This run uses the ASAP7 PDK with modified .lib files. The gates' delay, capacitance and power values were changed, so the results differ from those of the original ASAP7. The other PDK files (.lef, .gds, wire RC) are unchanged.

## src/rtl/srio_pkg.sv

```systemverilog
// rtl/srio_pkg.sv - shared SRIO logical-layer constants, header offsets and FSM states
package srio_pkg;

    localparam logic [3:0]  FTYPE_DOORB = 4'hA;
    localparam logic [3:0]  FTYPE_NWR   = 4'h5;
    localparam logic [3:0]  TTYPE_NWR   = 4'h4;

    localparam logic [15:0] DB_SELFCHK  = 16'h0101;
    localparam logic [15:0] DB_READY    = 16'h0100;
    localparam logic [15:0] DB_BUSY     = 16'h01FF;
    localparam logic [7:0]  DB_INTEG_HI = 8'h02;

    localparam int TID_LSB   = 56;
    localparam int FTYPE_LSB = 52;
    localparam int TTYPE_LSB = 48;
    localparam int PRIO_LSB  = 45;
    localparam int SIZE_LSB  = 36;
    localparam int INFO_LSB  = 16;
    localparam int ADDR_LSB  = 0;

    typedef enum logic [1:0] {
        ST_IDLE,
        ST_DB_RESP,
        ST_NWR_DATA,
        ST_DROP
    } state_t;

endpackage

```

## src/rtl/srio_hdr_decode.sv

```systemverilog
// rtl/srio_hdr_decode.sv - combinational split of a 64-bit HELLO header into its fields
module srio_hdr_decode
    import srio_pkg::*;
(
    input  logic [63:0] hdr,
    output logic [7:0]  tid,
    output logic [3:0]  ftype,
    output logic [3:0]  ttype,
    output logic [1:0]  prio,
    output logic [7:0]  size,
    output logic [33:0] addr,
    output logic [15:0] info
);

    logic unused_rsvd;

    assign tid   = hdr[TID_LSB   +: 8];
    assign ftype = hdr[FTYPE_LSB +: 4];
    assign ttype = hdr[TTYPE_LSB +: 4];
    assign prio  = hdr[PRIO_LSB  +: 2];
    assign size  = hdr[SIZE_LSB  +: 8];
    assign addr  = hdr[ADDR_LSB  +: 34];
    assign info  = hdr[INFO_LSB  +: 16];

    // Reserved header bits carry no meaning for this endpoint.
    assign unused_rsvd = ^{hdr[47], hdr[44], hdr[35:34]};

endmodule

```

## src/rtl/db_nwr_target.sv

```systemverilog
// rtl/db_nwr_target.sv - SRIO target endpoint: doorbell responder and NWRITE unpacker
module db_nwr_target
    import srio_pkg::*;
#(
    parameter logic [7:0] TARGET_ID = 8'hF0,
    parameter int         MAX_BEATS = 32
) (
    input  logic        log_clk,
    input  logic        log_rst,
    input  logic        treq_tvalid_in,
    output logic        treq_tready_o,
    input  logic        treq_tlast_in,
    input  logic [63:0] treq_tdata_in,
    input  logic [7:0]  treq_tkeep_in,
    input  logic [31:0] treq_tuser_in,
    output logic        tresp_tvalid_o,
    input  logic        tresp_tready_in,
    output logic        tresp_tlast_o,
    output logic [63:0] tresp_tdata_o,
    output logic [7:0]  tresp_tkeep_o,
    output logic [31:0] tresp_tuser_o,
    input  logic        user_busy_in,
    output logic        wr_valid_o,
    output logic [33:0] wr_addr_o,
    output logic [63:0] wr_data_o,
    output logic [7:0]  wr_keep_o,
    output logic        wr_last_o,
    output logic        nwr_done_o,
    output logic        len_err_o,
    output logic        integ_db_o,
    output logic [15:0] integ_info_o
);

    localparam int                 CNT_W   = $clog2(MAX_BEATS + 1);
    localparam logic [CNT_W-1:0]   MAX_CNT = CNT_W'(MAX_BEATS);

    logic [7:0]       hdr_tid;
    logic [3:0]       hdr_ftype;
    logic [3:0]       hdr_ttype;
    logic [1:0]       hdr_prio;
    logic [7:0]       hdr_size;
    logic [33:0]      hdr_addr;
    logic [15:0]      hdr_info;

    state_t           state;
    logic [33:0]      base_addr;
    logic [CNT_W-1:0] beat_cnt;
    logic [CNT_W-1:0] exp_beats;
    logic             hs;
    logic             is_integ;
    logic [15:0]      rinfo;
    logic             unused_bits;

    srio_hdr_decode u_hdr_decode (
        .hdr   (treq_tdata_in),
        .tid   (hdr_tid),
        .ftype (hdr_ftype),
        .ttype (hdr_ttype),
        .prio  (hdr_prio),
        .size  (hdr_size),
        .addr  (hdr_addr),
        .info  (hdr_info)
    );

    assign hs          = treq_tvalid_in && treq_tready_o;
    assign is_integ    = (hdr_info[15:8] == DB_INTEG_HI);
    assign rinfo       = (hdr_info == DB_SELFCHK && user_busy_in) ? DB_BUSY : DB_READY;
    assign unused_bits = ^{treq_tuser_in[31:24], treq_tuser_in[15:0], hdr_size[2:0]};

    always_ff @(posedge log_clk) begin
        if (log_rst) begin
            state          <= ST_IDLE;
            treq_tready_o  <= 1'b0;
            tresp_tvalid_o <= 1'b0;
            tresp_tlast_o  <= 1'b0;
            tresp_tdata_o  <= '0;
            tresp_tkeep_o  <= '0;
            tresp_tuser_o  <= '0;
            wr_valid_o     <= 1'b0;
            wr_addr_o      <= '0;
            wr_data_o      <= '0;
            wr_keep_o      <= '0;
            wr_last_o      <= 1'b0;
            nwr_done_o     <= 1'b0;
            len_err_o      <= 1'b0;
            integ_db_o     <= 1'b0;
            integ_info_o   <= '0;
            base_addr      <= '0;
            beat_cnt       <= '0;
            exp_beats      <= '0;
        end else begin
            wr_valid_o <= 1'b0;
            wr_last_o  <= 1'b0;
            nwr_done_o <= 1'b0;
            len_err_o  <= 1'b0;
            integ_db_o <= 1'b0;
            case (state)
                ST_IDLE: begin
                    treq_tready_o <= 1'b1;
                    if (hs) begin
                        if (hdr_ftype == FTYPE_DOORB) begin
                            if (hdr_info == DB_SELFCHK || is_integ) begin
                                treq_tready_o  <= 1'b0;
                                tresp_tvalid_o <= 1'b1;
                                tresp_tlast_o  <= 1'b1;
                                tresp_tkeep_o  <= 8'hFF;
                                tresp_tdata_o  <= {hdr_tid, FTYPE_DOORB, 4'h0, 1'b0,
                                                   hdr_prio + 2'b01, 1'b0, 12'h0, rinfo, 16'h0};
                                tresp_tuser_o  <= {8'h0, TARGET_ID, 8'h0, treq_tuser_in[23:16]};
                                if (is_integ) begin
                                    integ_db_o   <= 1'b1;
                                    integ_info_o <= hdr_info;
                                end
                                state <= ST_DB_RESP;
                            end else if (!treq_tlast_in) begin
                                state <= ST_DROP;
                            end
                        end else if (hdr_ftype == FTYPE_NWR && hdr_ttype == TTYPE_NWR) begin
                            if (treq_tlast_in) begin
                                len_err_o <= 1'b1;
                            end else begin
                                base_addr <= hdr_addr;
                                beat_cnt  <= '0;
                                exp_beats <= CNT_W'(hdr_size[7:3]) + CNT_W'(1);
                                state     <= ST_NWR_DATA;
                            end
                        end else if (!treq_tlast_in) begin
                            state <= ST_DROP;
                        end
                    end
                end
                ST_DB_RESP: begin
                    treq_tready_o <= 1'b0;
                    if (tresp_tready_in) begin
                        tresp_tvalid_o <= 1'b0;
                        tresp_tlast_o  <= 1'b0;
                        tresp_tdata_o  <= '0;
                        tresp_tkeep_o  <= '0;
                        tresp_tuser_o  <= '0;
                        treq_tready_o  <= 1'b1;
                        state          <= ST_IDLE;
                    end
                end
                ST_NWR_DATA: begin
                    treq_tready_o <= 1'b1;
                    if (hs) begin
                        // Beats past MAX_BEATS are never written; the packet is already bad.
                        if (beat_cnt == MAX_CNT) begin
                            len_err_o <= 1'b1;
                            state     <= treq_tlast_in ? ST_IDLE : ST_DROP;
                        end else begin
                            wr_valid_o <= 1'b1;
                            wr_addr_o  <= base_addr + (34'(beat_cnt) << 3);
                            wr_data_o  <= treq_tdata_in;
                            wr_keep_o  <= treq_tkeep_in;
                            wr_last_o  <= treq_tlast_in;
                            beat_cnt   <= beat_cnt + CNT_W'(1);
                            if (treq_tlast_in) begin
                                if (beat_cnt + CNT_W'(1) == exp_beats)
                                    nwr_done_o <= 1'b1;
                                else
                                    len_err_o <= 1'b1;
                                state <= ST_IDLE;
                            end
                        end
                    end
                end
                ST_DROP: begin
                    treq_tready_o <= 1'b1;
                    if (hs && treq_tlast_in)
                        state <= ST_IDLE;
                end
                default: state <= ST_IDLE;
            endcase
        end
    end

endmodule

```

## config.mk

```make
export PLATFORM = asap7
export DESIGN_NAME = db_nwr_target
export DESIGN_NICKNAME = d
export VERILOG_FILES = /design/src/rtl/srio_pkg.sv /design/src/rtl/srio_hdr_decode.sv /design/src/rtl/db_nwr_target.sv
export SDC_FILE = /design/constraint.sdc
export NUM_CORES = 1
export LEC_CHECK = 0
export ABC_AREA = 1
export BUFFER_PORTS_ARGS = -buffer_cell BUFx2_ASAP7_75t_R
export CORE_UTILIZATION = 58
export CORNER = TC
export CTS_CLUSTER_SIZE = 24
export DETAILED_ROUTE_END_ITERATION = 12
export GPL_TIMING_DRIVEN = 0
export PLACE_DENSITY = 0.9
export SLEW_MARGIN = 20
export SYNTH_ARGS = -nofsm -noshare
export SYNTH_HDL_FRONTEND = slang
export SYNTH_SLANG_ARGS = --single-unit
export TC_NLDM_LIB_FILES = /design/modified/asap7sc7p5t_AO_RVT_TT_nldm_211120.lib /design/modified/asap7sc7p5t_INVBUF_RVT_TT_nldm_220122.lib /design/modified/asap7sc7p5t_OA_RVT_TT_nldm_211120.lib /design/modified/asap7sc7p5t_SIMPLE_RVT_TT_nldm_211120.lib /design/modified/asap7sc7p5t_SEQ_RVT_TT_nldm_220123.lib
```

## constraint.sdc

```tcl
# times in ps, capacitances in fF
create_clock -name log_clk -period 257 [get_ports log_clk]
set_input_delay 25.7 -clock log_clk [delete_from_list [all_inputs] [get_ports log_clk]]
set_output_delay 25.7 -clock log_clk [all_outputs]
set_load 3 [all_outputs]
```

## asap7_excerpts/config.mk

```make
# Excerpt of asap7/config.mk
# A value set with ?= is a default, which the design's own settings replace.
export DONT_USE_CELLS          = *x1p*_ASAP7* *xp*_ASAP7*
export DONT_USE_CELLS          += SDF* ICG*
export PLACE_DENSITY ?= 0.60
export MIN_ROUTING_LAYER       ?= M2
export MIN_CLK_ROUTING_LAYER   ?= M4
export MAX_ROUTING_LAYER       ?= M7
```

## asap7_excerpts/tech.lef

```lef
# Excerpt of asap7/lef/asap7_tech_1x_201209.lef
LAYER M2
  TYPE ROUTING ;
  DIRECTION HORIZONTAL ;
  WIDTH 0.018 ;
  PITCH 0.045 0.036 ;
END M2
LAYER M3
  TYPE ROUTING ;
  DIRECTION VERTICAL ;
  PITCH 0.036 ;
  WIDTH 0.018 ;
END M3
LAYER M4
  TYPE ROUTING ;
  DIRECTION HORIZONTAL ;
  PITCH 0.048 ;
  WIDTH 0.024 ;
END M4
LAYER M5
  TYPE ROUTING ;
  DIRECTION VERTICAL ;
  PITCH 0.048 ;
  WIDTH 0.024 ;
END M5
LAYER M6
  TYPE ROUTING ;
  DIRECTION HORIZONTAL ;
  PITCH 0.064 ;
  WIDTH 0.032 ;
END M6
LAYER M7
  TYPE ROUTING ;
  DIRECTION VERTICAL ;
  PITCH 0.064 ;
  WIDTH 0.032 ;
  TYPE ROUTING ;
  DIRECTION VERTICAL ;
END M7
# Excerpt of asap7/lef/asap7sc7p5t_28_R_1x_220121a.lef
SITE asap7sc7p5t
  CLASS CORE ;
  SIZE 0.054 BY 0.270 ;
END asap7sc7p5t
```

## asap7_excerpts/setRC.tcl

```tcl
# Excerpt of asap7/setRC.tcl
# kohm/um and fF/um, for estimates until the routed wires are extracted.
set_layer_rc -layer M2 -resistance 4.62311E-02 -capacitance 1.84542E-01
set_layer_rc -layer M3 -resistance 3.63251E-02 -capacitance 1.53955E-01
set_layer_rc -layer M4 -resistance 2.03083E-02 -capacitance 1.89434E-01
set_layer_rc -layer M5 -resistance 1.93005E-02 -capacitance 1.71593E-01
set_layer_rc -layer M6 -resistance 1.18619E-02 -capacitance 1.76146E-01
set_layer_rc -layer M7 -resistance 1.25311E-02 -capacitance 1.47030E-01
set_wire_rc -signal -resistance 3.23151E-02 -capacitance 1.73323E-01
set_wire_rc -clock -resistance 5.13971E-02 -capacitance 1.44549E-01
```

## asap7_excerpts/modified/cells.lib

```liberty
/* modified .lib (not the original values) */
/* Excerpt of the modified library that the flow read. It holds, for a selection of cell families,
   the type with the most instances after synthesis of the first run. Some cells of the worst setup
   path after synthesis of the first run are included. Delay tables are given for some arcs of that
   path, cut to the rows and columns near its slews and loads. The other tables are samples, cut to
   their first index points. Units and nominal conditions, the same in each file, are given once.
   Everything else is left out. */
/* /design/modified/asap7sc7p5t_AO_RVT_TT_nldm_211120.lib (modified) */
library (asap7sc7p5t_AO_RVT_TT_nldm_211120) {
  delay_model : table_lookup;
  capacitive_load_unit (1,ff);
  leakage_power_unit : "1pW";
  time_unit : "1ps";
  voltage_unit : "1V";
  input_threshold_pct_fall : 50;
  input_threshold_pct_rise : 50;
  nom_voltage : 0.7;
  output_threshold_pct_fall : 50;
  output_threshold_pct_rise : 50;
  slew_lower_threshold_pct_fall : 10;
  slew_lower_threshold_pct_rise : 10;
  slew_upper_threshold_pct_fall : 90;
  slew_upper_threshold_pct_rise : 90;
  lu_table_template (delay_template_7x7_x1) {
    variable_1 : input_net_transition;
    variable_2 : total_output_net_capacitance;
  }
  cell (AO21x1_ASAP7_75t_R) {
    area : 0.08748;
    leakage_power () {
      value : 157.733;
    }
    pin (Y) {
      direction : output;
      function : "(A1 * A2) + (B)";
      timing () {
        related_pin : "A1";
        timing_sense : positive_unate;
        timing_type : combinational;
        cell_rise (delay_template_7x7_x1) {
          index_1 ("5, 10, 20");
          index_2 ("0.72, 1.44");
          values ( \
            "13.4628, 16.1052", \
            "14.3574, 16.9985", \
            "16.0006, 18.6445" \
          );
        }
      }
    }
    pin (A1) {
      direction : input;
      capacitance : 0.589387;
      rise_capacitance : 0.589387;
      fall_capacitance : 0.580328;
    }
    pin (A2) {
      direction : input;
      capacitance : 0.604221;
      rise_capacitance : 0.604221;
      fall_capacitance : 0.603787;
    }
    pin (B) {
      direction : input;
      capacitance : 0.604981;
      rise_capacitance : 0.598381;
      fall_capacitance : 0.604981;
    }
  }
}
/* /design/modified/asap7sc7p5t_INVBUF_RVT_TT_nldm_220122.lib (modified) */
library (asap7sc7p5t_INVBUF_RVT_TT_nldm_211120) {
  lu_table_template (delay_template_7x7_x1) {
    variable_1 : input_net_transition;
    variable_2 : total_output_net_capacitance;
  }
  power_lut_template (power_template_7x7_x1) {
    variable_1 : input_transition_time;
    variable_2 : total_output_net_capacitance;
  }
  cell (BUFx12f_ASAP7_75t_R) {
    area : 0.26244;
    pin (Y) {
      direction : output;
      function : "A";
      timing () {
        related_pin : "A";
        timing_sense : positive_unate;
        timing_type : combinational;
        cell_rise (delay_template_7x7_x1) {
          index_1 ("10, 20, 40");
          index_2 ("5.76, 11.52");
          values ( \
            "15.6041, 17.9832", \
            "18.5785, 20.9462", \
            "23.057, 25.4862" \
          );
        }
      }
    }
    pin (A) {
      direction : input;
      capacitance : 2.08516;
      rise_capacitance : 2.08516;
      fall_capacitance : 2.08385;
    }
  }
  cell (BUFx2_ASAP7_75t_R) {
    area : 0.0729;
    leakage_power () {
      value : 99.591;
    }
    pin (Y) {
      direction : output;
      function : "A";
    }
    pin (A) {
      direction : input;
      capacitance : 0.475508;
      rise_capacitance : 0.475508;
      fall_capacitance : 0.475465;
    }
  }
  cell (INVx1_ASAP7_75t_R) {
    area : 0.04374;
    leakage_power () {
      value : 38.3691;
    }
    pin (Y) {
      direction : output;
      function : "!A";
      internal_power () {
        related_pin : "A";
        rise_power (power_template_7x7_x1) {
          index_1 ("5, 10, 20");
          index_2 ("0.72, 1.44, 2.88");
          values ( \
            "0.0826717, 0.0848348, 0.0862961", \
            "0.0790412, 0.0810818, 0.0817068", \
            "0.0777682, 0.0790582, 0.0816224" \
          );
        }
      }
    }
    pin (A) {
      direction : input;
      capacitance : 0.675722;
      rise_capacitance : 0.675722;
      fall_capacitance : 0.675415;
    }
  }
  cell (INVx2_ASAP7_75t_R) {
    area : 0.05832;
    pin (Y) {
      direction : output;
      function : "!A";
      timing () {
        related_pin : "A";
        timing_sense : negative_unate;
        timing_type : combinational;
        cell_rise (delay_template_7x7_x1) {
          index_1 ("20, 40");
          index_2 ("2.88, 5.76");
          values ( \
            "8.74333, 12.2605", \
            "11.8493, 16.4086" \
          );
        }
      }
    }
    pin (A) {
      direction : input;
      capacitance : 1.30016;
      rise_capacitance : 1.30016;
      fall_capacitance : 1.29885;
    }
  }
}
/* /design/modified/asap7sc7p5t_OA_RVT_TT_nldm_211120.lib (modified) */
library (asap7sc7p5t_OA_RVT_TT_nldm_211120) {
  lu_table_template (delay_template_7x7_x1) {
    variable_1 : input_net_transition;
    variable_2 : total_output_net_capacitance;
  }
  cell (OA211x2_ASAP7_75t_R) {
    area : 0.11664;
    leakage_power () {
      value : 221.824;
    }
    pin (Y) {
      direction : output;
      function : "(A1 * B * C) + (A2 * B * C)";
      timing () {
        related_pin : "A2";
        timing_sense : positive_unate;
        timing_type : combinational;
        cell_rise (delay_template_7x7_x1) {
          index_1 ("10, 20, 40");
          index_2 ("1.44, 2.88, 5.76");
          values ( \
            "15.0884, 17.4056, 21.2681", \
            "16.7947, 19.1293, 22.9877", \
            "19.9406, 22.2439, 26.112" \
          );
        }
      }
    }
    pin (A1) {
      direction : input;
      capacitance : 0.434402;
      rise_capacitance : 0.429979;
      fall_capacitance : 0.434402;
    }
    pin (A2) {
      direction : input;
      capacitance : 0.460048;
      rise_capacitance : 0.459819;
      fall_capacitance : 0.460048;
    }
    pin (B) {
      direction : input;
      capacitance : 0.350493;
      rise_capacitance : 0.350493;
      fall_capacitance : 0.344919;
    }
    pin (C) {
      direction : input;
      capacitance : 0.359964;
      rise_capacitance : 0.359964;
      fall_capacitance : 0.352312;
    }
  }
}
/* /design/modified/asap7sc7p5t_SIMPLE_RVT_TT_nldm_211120.lib (modified) */
library (asap7sc7p5t_SIMPLE_RVT_TT_nldm_211120) {
  lu_table_template (delay_template_7x7_x1) {
    variable_1 : input_net_transition;
    variable_2 : total_output_net_capacitance;
  }
  power_lut_template (power_template_7x7_x1) {
    variable_1 : input_transition_time;
    variable_2 : total_output_net_capacitance;
  }
  cell (AND2x2_ASAP7_75t_R) {
    area : 0.08748;
    leakage_power () {
      value : 106.348;
    }
    pin (Y) {
      direction : output;
      function : "(A * B)";
      timing () {
        related_pin : "B";
        timing_sense : positive_unate;
        timing_type : combinational;
        cell_fall (delay_template_7x7_x1) {
          index_1 ("10, 20");
          index_2 ("1.44, 2.88");
          values ( \
            "10.9699, 12.619", \
            "12.9174, 14.5559" \
          );
        }
      }
    }
    pin (A) {
      direction : input;
      capacitance : 0.623491;
      rise_capacitance : 0.623491;
      fall_capacitance : 0.606433;
    }
    pin (B) {
      direction : input;
      capacitance : 0.678955;
      rise_capacitance : 0.678572;
      fall_capacitance : 0.678955;
    }
  }
  cell (MAJx2_ASAP7_75t_R) {
    area : 0.13122;
    leakage_power () {
      value : 157.313;
    }
    pin (Y) {
      direction : output;
      function : "(A * B) + (A * C) + (B * C)";
      timing () {
        related_pin : "A";
        timing_sense : positive_unate;
        timing_type : combinational;
        cell_rise (delay_template_7x7_x1) {
          index_1 ("5, 10");
          index_2 ("1.44, 2.88");
          values ( \
            "10.6852, 12.5812", \
            "11.4125, 13.3048" \
          );
        }
      }
    }
    pin (A) {
      direction : input;
      capacitance : 0.567737;
      rise_capacitance : 0.567391;
      fall_capacitance : 0.567737;
    }
    pin (B) {
      direction : input;
      capacitance : 1.07132;
      rise_capacitance : 1.06283;
      fall_capacitance : 1.07132;
    }
    pin (C) {
      direction : input;
      capacitance : 0.91106;
      rise_capacitance : 0.91106;
      fall_capacitance : 0.910269;
    }
  }
  cell (NAND2x1_ASAP7_75t_R) {
    area : 0.08748;
    leakage_power () {
      value : 135.941;
    }
    pin (Y) {
      direction : output;
      function : "(!A) + (!B)";
      internal_power () {
        related_pin : "B";
        rise_power (power_template_7x7_x1) {
          index_1 ("5, 10, 20");
          index_2 ("0.72, 1.44");
          values ( \
            "0.135726, 0.141126", \
            "0.130387, 0.134617", \
            "0.125105, 0.128323" \
          );
        }
      }
    }
    pin (A) {
      direction : input;
      capacitance : 0.881263;
      rise_capacitance : 0.881263;
      fall_capacitance : 0.849034;
    }
    pin (B) {
      direction : input;
      capacitance : 0.881395;
      rise_capacitance : 0.88007;
      fall_capacitance : 0.881395;
    }
  }
  cell (NAND2x2_ASAP7_75t_R) {
    area : 0.1458;
    pin (Y) {
      direction : output;
      function : "(!A) + (!B)";
      timing () {
        related_pin : "A";
        timing_sense : negative_unate;
        timing_type : combinational;
        cell_rise (delay_template_7x7_x1) {
          index_1 ("5, 10");
          index_2 ("5.76, 11.52");
          values ( \
            "10.2921, 16.5067", \
            "11.2806, 17.4818" \
          );
        }
      }
    }
    pin (A) {
      direction : input;
      capacitance : 1.71062;
      rise_capacitance : 1.71062;
      fall_capacitance : 1.64431;
    }
    pin (B) {
      direction : input;
      capacitance : 1.81517;
      rise_capacitance : 1.81394;
      fall_capacitance : 1.81517;
    }
  }
  cell (NOR2x1_ASAP7_75t_R) {
    area : 0.08748;
    leakage_power () {
      value : 59.9058;
    }
    pin (Y) {
      direction : output;
      function : "(!A * !B)";
      timing () {
        related_pin : "B";
        timing_sense : negative_unate;
        timing_type : combinational;
        cell_fall (delay_template_7x7_x1) {
          index_1 ("10, 20");
          index_2 ("2.88, 5.76");
          values ( \
            "9.70243, 15.2094", \
            "11.7215, 17.2864" \
          );
        }
      }
    }
    pin (A) {
      direction : input;
      capacitance : 1.28174;
      rise_capacitance : 1.23359;
      fall_capacitance : 1.28174;
    }
    pin (B) {
      direction : input;
      capacitance : 1.30199;
      rise_capacitance : 1.30199;
      fall_capacitance : 1.29883;
    }
  }
  cell (OR3x1_ASAP7_75t_R) {
    area : 0.08748;
    leakage_power () {
      value : 80.0171;
    }
    pin (Y) {
      direction : output;
      function : "(A) + (B) + (C)";
      timing () {
        related_pin : "A";
        timing_sense : positive_unate;
        timing_type : combinational;
        cell_rise (delay_template_7x7_x1) {
          index_1 ("5, 10, 20");
          index_2 ("0.72, 1.44, 2.88");
          values ( \
            "9.44634, 11.6191, 15.7483", \
            "10.6361, 12.8048, 16.9405", \
            "12.6773, 14.8513, 18.9915" \
          );
        }
      }
    }
    pin (A) {
      direction : input;
      capacitance : 0.627;
      rise_capacitance : 0.627;
      fall_capacitance : 0.624777;
    }
    pin (B) {
      direction : input;
      capacitance : 0.586246;
      rise_capacitance : 0.574248;
      fall_capacitance : 0.586246;
    }
    pin (C) {
      direction : input;
      capacitance : 0.586549;
      rise_capacitance : 0.573431;
      fall_capacitance : 0.586549;
    }
  }
  cell (TIELOx1_ASAP7_75t_R) {
    area : 0.04374;
    leakage_power () {
      value : 2.21849;
    }
    pin (L) {
      direction : output;
      function : "0";
    }
  }
  cell (XOR2x2_ASAP7_75t_R) {
    area : 0.16038;
    leakage_power () {
      value : 351.764;
    }
    pin (Y) {
      direction : output;
      function : "(A * !B) + (!A * B)";
      timing () {
        related_pin : "A";
        timing_sense : positive_unate;
        timing_type : combinational;
        when : "!B";
        cell_rise (delay_template_7x7_x1) {
          index_1 ("5, 10");
          index_2 ("1.44, 2.88, 5.76");
          values ( \
            "12.5425, 14.6697, 18.3153", \
            "13.1994, 15.3251, 18.9706" \
          );
        }
      }
    }
    pin (A) {
      direction : input;
      capacitance : 0.782711;
      rise_capacitance : 0.713275;
      fall_capacitance : 0.782711;
    }
    pin (B) {
      direction : input;
      capacitance : 0.826226;
      rise_capacitance : 0.826226;
      fall_capacitance : 0.819686;
    }
  }
}
/* /design/modified/asap7sc7p5t_SEQ_RVT_TT_nldm_220123.lib (modified) */
library (asap7sc7p5t_SEQ_RVT_TT_nldm_220123) {
  lu_table_template (delay_template_7x7) {
    variable_1 : input_net_transition;
    variable_2 : total_output_net_capacitance;
  }
  power_lut_template (passive_power_template_7x1) {
    variable_1 : input_transition_time;
  }
  cell (DFFHQNx1_ASAP7_75t_R) {
    area : 0.2916;
    leakage_power () {
      value : 202.169;
    }
    pin (QN) {
      direction : output;
      function : "IQN";
      timing () {
        related_pin : "CLK";
        timing_sense : non_unate;
        timing_type : rising_edge;
        cell_fall (delay_template_7x7) {
          index_1 ("5, 10, 20");
          index_2 ("1.44, 2.88, 5.76, 11.52");
          values ( \
            "31.8963, 37.1353, 44.9639, 57.9618", \
            "32.9909, 38.2304, 46.0592, 59.0539", \
            "35.0528, 40.2912, 48.122, 61.1212" \
          );
        }
      }
    }
    pin (CLK) {
      direction : input;
      capacitance : 0.541199;
      rise_capacitance : 0.540892;
      fall_capacitance : 0.541199;
      internal_power () {
        when : "(!D * !QN)";
        fall_power (passive_power_template_7x1) {
          index_1 ("5, 10, 20");
          values ( \
            "0.390209, 0.387875, 0.383864" \
          );
        }
      }
    }
    pin (D) {
      direction : input;
      capacitance : 0.637057;
      rise_capacitance : 0.637057;
      fall_capacitance : 0.633505;
    }
    ff (IQN,IQNN) {
      clocked_on : "CLK";
      next_state : "!D";
    }
  }
}
```

Results with the modified .lib:
-- The excerpt's cells in the synthesized netlist of the first run
- cells by type (library cell ; count ; total area (µm²)):
    INVx1 ; 265 ; 11.591
    DFFHQNx1 ; 196 ; 57.154
    NAND2x1 ; 147 ; 12.860
    BUFx2 ; 135 ; 9.842
    OA211x2 ; 97 ; 11.314
    AND2x2 ; 42 ; 3.674
    NOR2x1 ; 42 ; 3.674
    XOR2x2 ; 28 ; 4.491
    AO21x1 ; 23 ; 2.012
    OR3x1 ; 6 ; 0.525
    INVx2 ; 5 ; 0.292
    NAND2x2 ; 3 ; 0.437
    BUFx12f ; 2 ; 0.525
    MAJx2 ; 2 ; 0.262
    TIELOx1 ; 1 ; 0.044
    types not in the excerpt (14) ; 339 ; 36.989
    total ; 1333 ; 155.685

-- Worst setup path after synthesis of the first run, arc by arc
OpenSTA, ideal clock, no wires.
- kind: register to register
- launch clock arrival: 0.0 ps
- arcs (library cell ; arc ; edges ; input slew (ps) ; fanout ; load (fF) ; arc delay (ps)):
    DFFHQNx1 ; CLK->QN ; rise->fall ; 0.0 ; 6 ; 4.82 ; 41.3
    INVx2 ; A->Y ; fall->rise ; 29.8 ; 4 ; 3.91 ; 11.7
    NOR2x1 ; B->Y ; rise->fall ; 14.1 ; 4 ; 3.00 ; 10.7
    AND2x2 ; B->Y ; fall->fall ; 16.9 ; 2 ; 2.34 ; 13.3
    NAND2x2 ; A->Y ; fall->rise ; 6.9 ; 10 ; 10.38 ; 15.6
    BUFx12f ; A->Y ; rise->rise ; 28.3 ; 10 ; 11.33 ; 22.8
    BUFx12f ; A->Y ; rise->rise ; 13.1 ; 10 ; 9.26 ; 18.0
    OA211x2 ; A2->Y ; rise->rise ; 11.2 ; 1 ; 0.89 ; 14.4
    BUFx4f ; A->Y ; rise->rise ; 6.7 ; 1 ; 0.64 ; 13.3
- arrival: 161.2 ps
- required time: 249.5 ps
- path slack: 88.3 ps

Results with the modified .lib:
==> results of run 1 <==
-- final timing paths --
kind | start | depth (start not counted) | slack, ps | endpoint
min | treq_tdata_in[4] | 4 | 1 | base_addr[4]
max reg2reg | state[0] | 8 | 47 | wr_data_o[14]
max | tresp_tkeep_o[6] | 3 | 39 | tresp_tkeep_o[4]
min reg2reg | integ_info_o[8] | 2 | 35 | integ_info_o[8]
-- flip-flops by register name, summed over array words and instances (netlist names) --
name / flops
integ_info_o: 16
tresp_tkeep_o: 1
exp_beats: 6
len_err_o: 1
wr_valid_o: 1
wr_data_o: 64
tresp_tuser_o: 8
tresp_tdata_o: 11
integ_db_o: 1
wr_last_o: 1
nwr_done_o: 1
state: 2
wr_keep_o: 8
wr_addr_o: 34
base_addr: 34
treq_tready_o: 1
beat_cnt: 6
-- layout make-up --
| cell class | instances | share of cell area |
|---|---|---|
| clock inverter | 13 | 0.01604 |
| multi-input combinational | 623 | 0.3285 |
| buffer | 243 | 0.1027 |
| tie | 63 | 0.01372 |
| sequential | 196 | 0.2846 |
| tap | 120 | 0.01742 |
| inverter | 270 | 0.05917 |
| timing repair buffer | 441 | 0.1601 |
| clock buffer | 18 | 0.01779 |
-- layer usage --
metal  routed length, um  part of all wire
M2                  1273              0.31
M3                  2077              0.50
M4                   562              0.14
M5                   245             0.059
M6                     0                 0
M7                     0                 0
-- cell usage in the layout, fill, tap and decap left out, types with 9 or more instances in the layout --
| cell type | count |
|---|---|
| OAI21x1 | 63 |
| INVx1 | 265 |
| AND4x1 | 10 |
| NAND3x1 | 14 |
| AND3x1 | 35 |
| DFFHQNx1 | 196 |
| OA211x2 | 97 |
| OAI22x1 | 18 |
| NAND2x1 | 147 |
| TIELOx1 | 63 |
| BUFx6f | 13 |
| AOI21x1 | 9 |
| OA21x2 | 69 |
| NOR2x1 | 42 |
| BUFx3 | 85 |
| BUFx2 | 576 |
| AO21x1 | 23 |
| XOR2x2 | 28 |
| AND2x2 | 42 |
| XNOR2x2 | 9 |
| BUFx10 | 17 |
-- cells by family (layout without fill, tap and decap cells) --
family / count (synthesis) / in the layout / share of synthesized area
other cells: 1 / 63 / 0.0002810
fa+ha+maj: 3 / 3 / 0.002997
xor+xnor: 37 / 37 / 0.03812
flops: 196 / 196 / 0.3671
buf+inv: 513 / 985 / 0.2088
simple gates: 304 / 304 / 0.1810
compound gates: 279 / 279 / 0.2016
-- stage by stage --
stage	area (um^2)	total power, mW	setup slack [ps]	std cells
after detailed placement	180.4	1.007	64.54	1769
after CTS	199.6	1.605	43.88	1970
after global routing	200.8	1.661	34.60	1987
final	200.8	1.623	39.44	1987
after global placement	180.4	1.003	65.94	1769
after floorplan	158.4	0.9327	88.30	1395
-- report_power, final --
group / switching (mW) / internal (mW)
Sequential: 0.0254 / 0.657
Combinational: 0.222 / 0.120
Clock: 0.420 / 0.178
-- critical path, delay by kind of cell (launching register included) --
kind | cells | cell delay, ps
buf+inv | 3 | 75
flops | 1 | 37
-- what timing repair did --
action	in CTS	in global routing
endpoints found under the setup margin	0	0
gates resized for setup	0	0
hold endpoints to repair	144	20
hold buffers	170	17
==> metrics.csv, run 1 <==
metric,value,unit
status,completed,
die_x,18.38,um
vias,12980,
clockBufferDepth,2,
root_buffer,BUFx4,
critical_path.most_common_cell,BUFx2,
hold_path.class,in -> reg,
period_share,0.8465,
area_growth,29.00,%
grtUsagem4,0.05014,
powerDensity,8080,nW/um^2
yosys-top-cells-count,"INVx1 (265), DFFHQNx1 (196), NAND2x1 (147)",
routed_wl,4158,um
multi_input_area,65.97,um^2
use_m3,0.3042,
drv_slew,0,
ant_nets,0,
worstPathCellList,INVx1 -> BUFx2 -> BUFx2,
globalplace.congestion,0.6198,
dp_hpwl,2843,um
cts.reportedPaths.clkPinSlew,20,ps
pin_count,344,
drt_iter0_markers,234,
yosysMostFrequentCell,INVx1,
endpoint_kind,output pin,
fp-row-count,60,
syn_area_per_cell,0.1168,um^2
finalClockSkew,5.524,ps
crit_path_max_incr_delay,37,ps
synth_top_area_frac,0.3671,
whs,1.332,ps
clkSinkCount,196,
syn_area,155.7,um^2
final_util,0.7602,
start_kind,flop,
rsz0062_at_grt,no,
coreArea,264.2,um^2
initial_core_util,0.5893,
grtUsageTotal,0.1436,
ys_top_cells_by_area,"DFFHQNx1 (37%), NAND2x1 (8.3%), INVx1 (7.4%), OA211x2 (7.3%), BUFx2 (6.3%)",
postCtsSetupBuffers,0,
cp.arrival,192,ps
port_buffers,254,
tightest_slew,58.89,ps
nets,1966,
fin_setup_tns,0,ps
async_reset_ff_frac,0,
cts_tree,done,
grt_pass1_wl,6271,um
busiest_layer,M3,
yosysSeqAreaShare,0.3671,
yosysTopAreaCell,DFFHQNx1,
dieHeight,18.38,um
setup_violations,0,
ys_ff_latch,196,
syn_inst,1333,
drc,0,
synth.lib_cells_used.distinct,29,
cp_slowest_cell,DFFHQNx1,
required,231,ps
path_max_fanout,17,
grt-ovfl-total,0,
drive_gt1_frac,0.5196,
wl_per_cell,2.093,um
cts_max_level,4,
cts_buffers,17,
grt_pass1_vias,12360,
max_cap_viol_count,0,
insertedDiodeCount,0,
grt_max_degree,20,
vdd_drop_max,0.004338,V
synth_ff_type,DFFHQNx1,
path_class,reg -> out,
fin_crit,217.6,ps
final-seq-area,57.15,um^2
viasPerCell,6.532,
n_fill_cell,1100,
yosys_warnings,1,
clock.fmax,4.596,GHz
drtPass1Iterations,4,
grtUsagem2,0.2929,
finalHoldViolCount,0,
slew_headroom,0.8160,
leakage,208.4,nW
insertion_delay,77,ps
design.die.area,337.9,um^2
Power figures use the tool's default switching activity.
==> run 2, diff against run 1 <==
- CORE_UTILIZATION: 58 -> 54
- PLACE_DENSITY: 0.9 -> 0.85
- clock period: 257 -> 210 ps (I/O delays scaled with it)
Results with the modified .lib:
==> run 2 against run 1 <==
  * Count of clock-buffer cells in the layout up 4
  * Global-route usage is 0.42 points lower
  * Clock skew is 0.14 ps lower
  * Core utilization decreased by 4.1 points
  * Worst hold slack better by 1.4 ps
  * Die area increased by 6.6%
  * Non-clock buffer count is 52 higher
  * Sequential cell count unchanged
  * Worst setup slack lost 32 ps
  * Clock power rose by 21%
  * Largest power group unchanged
  * Highest routed layer is now M7
==> metrics.csv, run 2 (synthesis gave the netlist of run 1 again) <==
metric,value,unit,change
coreArea,282.9,um^2,was 264.2 um^2
cts_max_level,4,,unchanged
wl_per_cell,2.080,um,was 2.093 um
power,1.981,mW,was 1.623 mW
grt-ovfl-total,0,,unchanged
grt_max_degree,18,,was 20
die_x,18.98,um,was 18.38 um
drive_gt1_frac,0.5333,,was 0.5196
whs,2.753,ps,was 1.332 ps
n_fill_cell,1258,,was 1100
cts_buffers,17,,unchanged
path_max_fanout,10,,was 17
start_kind,flop,,unchanged
fin_crit,202.3,ps,
clockBufferDepth,2,,unchanged
grt_pass1_wl,6363,um,was 6271 um
drtPass1Iterations,4,,unchanged
finalClockSkew,5.387,ps,was 5.524 ps
vdd_drop_max,0.004643,V,was 0.004338 V
area_growth,30.78,%,was 29.00%
leakage,213.0,nW,was 208.4 nW
largest_reg_flops,64,,unchanged
dp_hpwl,2875,um,was 2843 um
clkSinkCount,196,,unchanged
slew_headroom,0.8281,,was 0.8160
fp-row-count,62,,was 60
setup_violations,0,,unchanged
globalplace.congestion,0.5831,,was 0.6198
dieHeight,18.98,um,was 18.38 um
finalHoldViolCount,0,,unchanged
design.die.area,360.2,um^2,was 337.9 um^2
powerDensity,9731,nW/um^2,was 8080 nW/um^2
final_common_cell,BUFx2,,unchanged
port_buffers,254,,unchanged
regMostFlops,wr_data_o,,unchanged
drv_slew,0,,unchanged
period_share,0.9635,,
vias,13260,,was 12980
root_buffer,BUFx4,,unchanged
required,277,ps,was 231 ps
grt_pass1_vias,12420,,was 12360
cp.arrival,269,ps,was 192 ps
rsz0062_at_grt,no,,unchanged
max_cap_viol_count,0,,unchanged
routed_wl,4251,um,was 4158 um
cts_tree,done,,unchanged
drt_iter0_markers,196,,was 234
insertedDiodeCount,0,,unchanged
ant_nets,0,,unchanged
clock.fmax,4.942,GHz,
top_regs,"wr_data_o (64), base_addr (34), wr_addr_o (34)",,unchanged
path_class,reg -> reg,,was reg -> out
viasPerCell,6.486,,was 6.532
fin_setup_tns,0,ps,unchanged
endpoint_kind,flop,,was output pin
initial_core_util,0.5502,,was 0.5893
final_cell_mix,"BUFx2 (627), INVx1 (264), DFFHQNx1 (196), NAND2x1 (147), OA211x2 (97)",,"was BUFx2 (576), INVx1 (265), DFFHQNx1 (196), NAND2x1 (147), OA211x2 (97)"
tightest_slew,55.02,ps,was 58.89 ps
grtUsageTotal,0.1394,,was 0.1436
status,completed,,unchanged
insertion_delay,78,ps,was 77 ps
cts.reportedPaths.clkPinSlew,17,ps,was 20 ps
drc,0,,unchanged
pin_count,344,,unchanged
hold_path.class,in -> reg,,unchanged
nets,2018,,was 1966
## run 2: worst paths after layout
kind / end / slack (ps) / startpoint / depth (start not counted)
max: wr_data_o[13] / 8 / state[0] / 8
min: state[1] / 3 / treq_tlast_in / 6
max reg2reg: wr_data_o[13] / 8 / state[0] / 8
min reg2reg: integ_info_o[15] / 35 / integ_info_o[15] / 2
## run 2: cell type report
cell class              count  area [um^2]  share of cell area
clock buffers              22        4.739             0.02327
repair buffers            493        35.94              0.1765
flip-flops and latches    196        57.15              0.2807
inverters                 270        11.90             0.05843
plain buffers             243        20.65              0.1014
tie cells                  63        2.756             0.01353
multi-input cells         623        65.97              0.3240
clock inverters            10       0.8894            0.004368
well taps                 124        3.616             0.01776
## run 2: per-stage QoR
stage               cell area, um^2  std cells  setup WS, ps    util
floorplan                     158.4       1395         41.30       -
global placement              180.5       1773         16.59  0.6381
detailed placement            180.5       1773         15.28  0.6381
CTS                           203.3       2040         8.285  0.7185
global route                  203.6       2044         3.121  0.7196
finish                        203.6       2044         7.660  0.7196
## run 2: worst max-delay path, stage by stage, from the launching register on
cell	delay, ps
DFFHQNx1	47
INVx2	13
NOR2x1	12
AND2x2	14
NAND2x2	17
BUFx12f	28
BUFx6f	21
OA211x2	16
BUFx3	14
## run 2: per-layer routing
layer	vias to the layer above	global-route usage	routed length, um
M7	-	0	2
M2	6821	0.2869	1394
M1	5057	-	-
M4	272	0.04600	516
M6	2	0	0
M3	1104	0.2927	2073
M5	2	0.05408	263
## run 2: power by group
group          total [mW]  internal, mW  switching [mW]  leakage, nW
registers           0.836         0.805          0.0307         37.9
clock network       0.723         0.263           0.461         6.03
logic               0.422         0.149           0.273          169
## run 2: repair_timing
action / 4_1_cts / 5_1_grt
hold buffers: 235 / 4
hold endpoints to repair: 151 / 5
setup endpoints to repair: 1 / 6
pin swaps: 0 / 0
gates resized for setup: 1 / 1
setup buffers: 0 / 0
==> run 3, diff against run 2 <==
- MAX_ROUTING_LAYER: default -> M5
Results with the modified .lib:
==> run 3 against run 2 <==
  * Worst setup slack worse by 1.4 ps
  * Maximum frequency down 0.67%
  * Global-route usage up 4.3 points
  * Total power about the same
  * Via count up 0.28%
  * Combinational power about the same
  * Wire length about the same
  * Sequential share of layout area about the same
  * Critical path type unchanged
==> metrics.csv, run 3 (synthesis gave the netlist of run 1 again) <==
metric,value,unit,change
slew_headroom,0.8268,,was 0.8281
critical-path-top-delay-family,buffers and inverters,,unchanged
setup_violations,0,,unchanged
fin_area,203.7,um^2,was 203.6 um^2
dp_hpwl,2875,um,unchanged
n_fill_cell,1260,,was 1258
vdd_drop_max,0.004677,V,was 0.004643 V
hold_path.class,in -> reg,,unchanged
drtPass1Iterations,4,,unchanged
grtUsageTotal,0.1819,,was 0.1394
min_path_cells,4,,was 6
worstPathCellList,AND2x2 -> AND2x2 -> AND2x2 -> NAND2x1 -> BUFx3 -> OAI22x1 -> BUFx2 -> AND2x2 -> BUFx2,,was INVx2 -> NOR2x1 -> AND2x2 -> NAND2x2 -> BUFx12f -> BUFx6f -> OA211x2 -> BUFx3
reg2reg_depth,9,,was 8
fp-row-count,62,,unchanged
clockBufferDepth,2,,unchanged
fin_crit,203.7,ps,was 202.3 ps
dieHeight,18.98,um,unchanged
drive_gt1_frac,0.5336,,was 0.5333
insertion_delay,77,ps,was 78 ps
cts_buffers,17,,unchanged
clock.fmax,4.909,GHz,was 4.942 GHz
largest_reg_flops,64,,unchanged
nets,2019,,was 2018
clkSinkCount,196,,unchanged
period_share,0.9700,,was 0.9635
grt_pass1_wl,6366,um,was 6363 um
start_kind,flop,,unchanged
root_buffer,BUFx4,,unchanged
initial_core_util,0.5502,,unchanged
cts.reportedPaths.clkPinSlew,18,ps,was 17 ps
crit_path_max_incr_delay,48,ps,was 47 ps
post_dp_cell_area,180.5,um^2,unchanged
regMostFlops,wr_data_o,,unchanged
path_class,reg -> reg,,unchanged
ant_nets,0,,unchanged
pin_count,344,,unchanged
final_common_cell,BUFx2,,unchanged
cts_max_level,4,,unchanged
required,278,ps,was 277 ps
cts_tree,done,,unchanged
min-delay-start,log_rst,,was treq_tlast_in
grt_max_degree,18,,unchanged
finalHoldViolCount,0,,unchanged
routed_wl,4254,um,was 4251 um
startpoint,state[0],,unchanged
tightest_slew,55.42,ps,was 55.02 ps
grt-ovfl-total,0,,unchanged
cp_num_buf_inv,3,,was 4
rrSetupSlack,6,ps,was 8 ps
endpoint_kind,flop,,unchanged
powerDensity,9731,nW/um^2,about the same
path_max_fanout,10,,unchanged
finalClockSkew,5.301,ps,was 5.387 ps
path_depth,9,,was 8
postCtsSetupBuffers,0,,unchanged
drv_slew,0,,unchanged
final_cell_mix,"BUFx2 (628), INVx1 (264), DFFHQNx1 (196), NAND2x1 (147), OA211x2 (97)",,"was BUFx2 (627), INVx1 (264), DFFHQNx1 (196), NAND2x1 (147), OA211x2 (97)"
cp.arrival,272,ps,was 269 ps
max_cap_viol_count,0,,unchanged
grt_pass1_vias,12360,,was 12420
vias,13300,,was 13260
insertedDiodeCount,0,,unchanged
viasPerCell,6.501,,was 6.486
cp_slowest_cell,DFFHQNx1,,unchanged
critical_path.most_common_cell,AND2x2,,
coreArea,282.9,um^2,unchanged
leakage,213.1,nW,was 213.0 nW
status,completed,,unchanged
design.die.area,360.2,um^2,unchanged
wl_per_cell,2.080,um,about the same
r2r-end,tresp_tdata_o[59],,was wr_data_o[13]
top_regs,"wr_data_o (64), base_addr (34), wr_addr_o (34)",,unchanged
area_growth,30.83,%,was 30.78%
fin_setup_tns,0,ps,unchanged
drt_iter0_markers,201,,was 196
r2r-start,state[0],,unchanged
min_to,beat_cnt[5],,was state[1]
die_x,18.98,um,unchanged
rsz0062_at_grt,no,,unchanged
port_buffers,254,,unchanged
drc,0,,unchanged
globalplace.congestion,0.6576,,was 0.5831
[run 3: how the worst max path moves through the flow]
stage	slack, ps	endpoint
after floorplan	41	wr_addr_o[2]
after global placement	16	wr_data_o[10]
after detailed placement	15	wr_data_o[8]
after CTS	8	tresp_tdata_o[59]
after global routing	3	base_addr[32]
final	6	tresp_tdata_o[59]
[run 3: repair_timing]
item,CTS,global route
hold endpoints to repair,151,5
resized for setup,1,1
pin swaps,0,0
endpoints found under the setup margin,1,5
hold buffers,236,4
[run 3: area by class of cell]
type	count	area, um^2	share of cell area
multi-input cells	623	65.97	0.3239
flip-flops and latches	196	57.15	0.2806
repair buffers	494	36.01	0.1768
plain buffers	243	20.65	0.1014
inverters	270	11.90	0.05841
clock buffers	22	4.739	0.02326
well taps	124	3.616	0.01775
tie cells	63	2.756	0.01353
clock inverters	10	0.8894	0.004366
[run 3: worst register-to-register path: stages (launching register included)]
cell and delay (ps):
DFFHQNx1 48, AND2x2 20, AND2x2 12, AND2x2 12, NAND2x1 10, BUFx3 32, OAI22x1 17, BUFx2 19
AND2x2 10, BUFx2 16
[run 3: through the flow]
stage                     cells  hold slack [ps]  setup slack (ps)  power (mW)    util
final                      2045            3.181             6.292       1.982  0.7199
after global placement     1773            34.36             16.49       1.228  0.6381
after floorplan            1395            26.19             41.30       1.141       -
after CTS                  2041           0.1982             8.219       1.966  0.7188
after detailed placement   1773            34.21             15.18       1.233  0.6381
after global routing       2045            2.363             2.721       2.030  0.7199
[run 3: routing by layer]
metal  track usage  vias to the layer above  wire length, um
M1               -                     5059                -
M6               -                        0                0
M4         0.04145                      284              490
M7               -                        -                0
M5         0.05261                        0              255
M3          0.2947                     1069             2085
M2          0.2902                     6883             1423
[run 3: report_power, final]
| group | switching, mW | internal [mW] |
|---|---|---|
| logic | 0.273 | 0.150 |
| registers | 0.0308 | 0.805 |
| clock network | 0.461 | 0.263 |
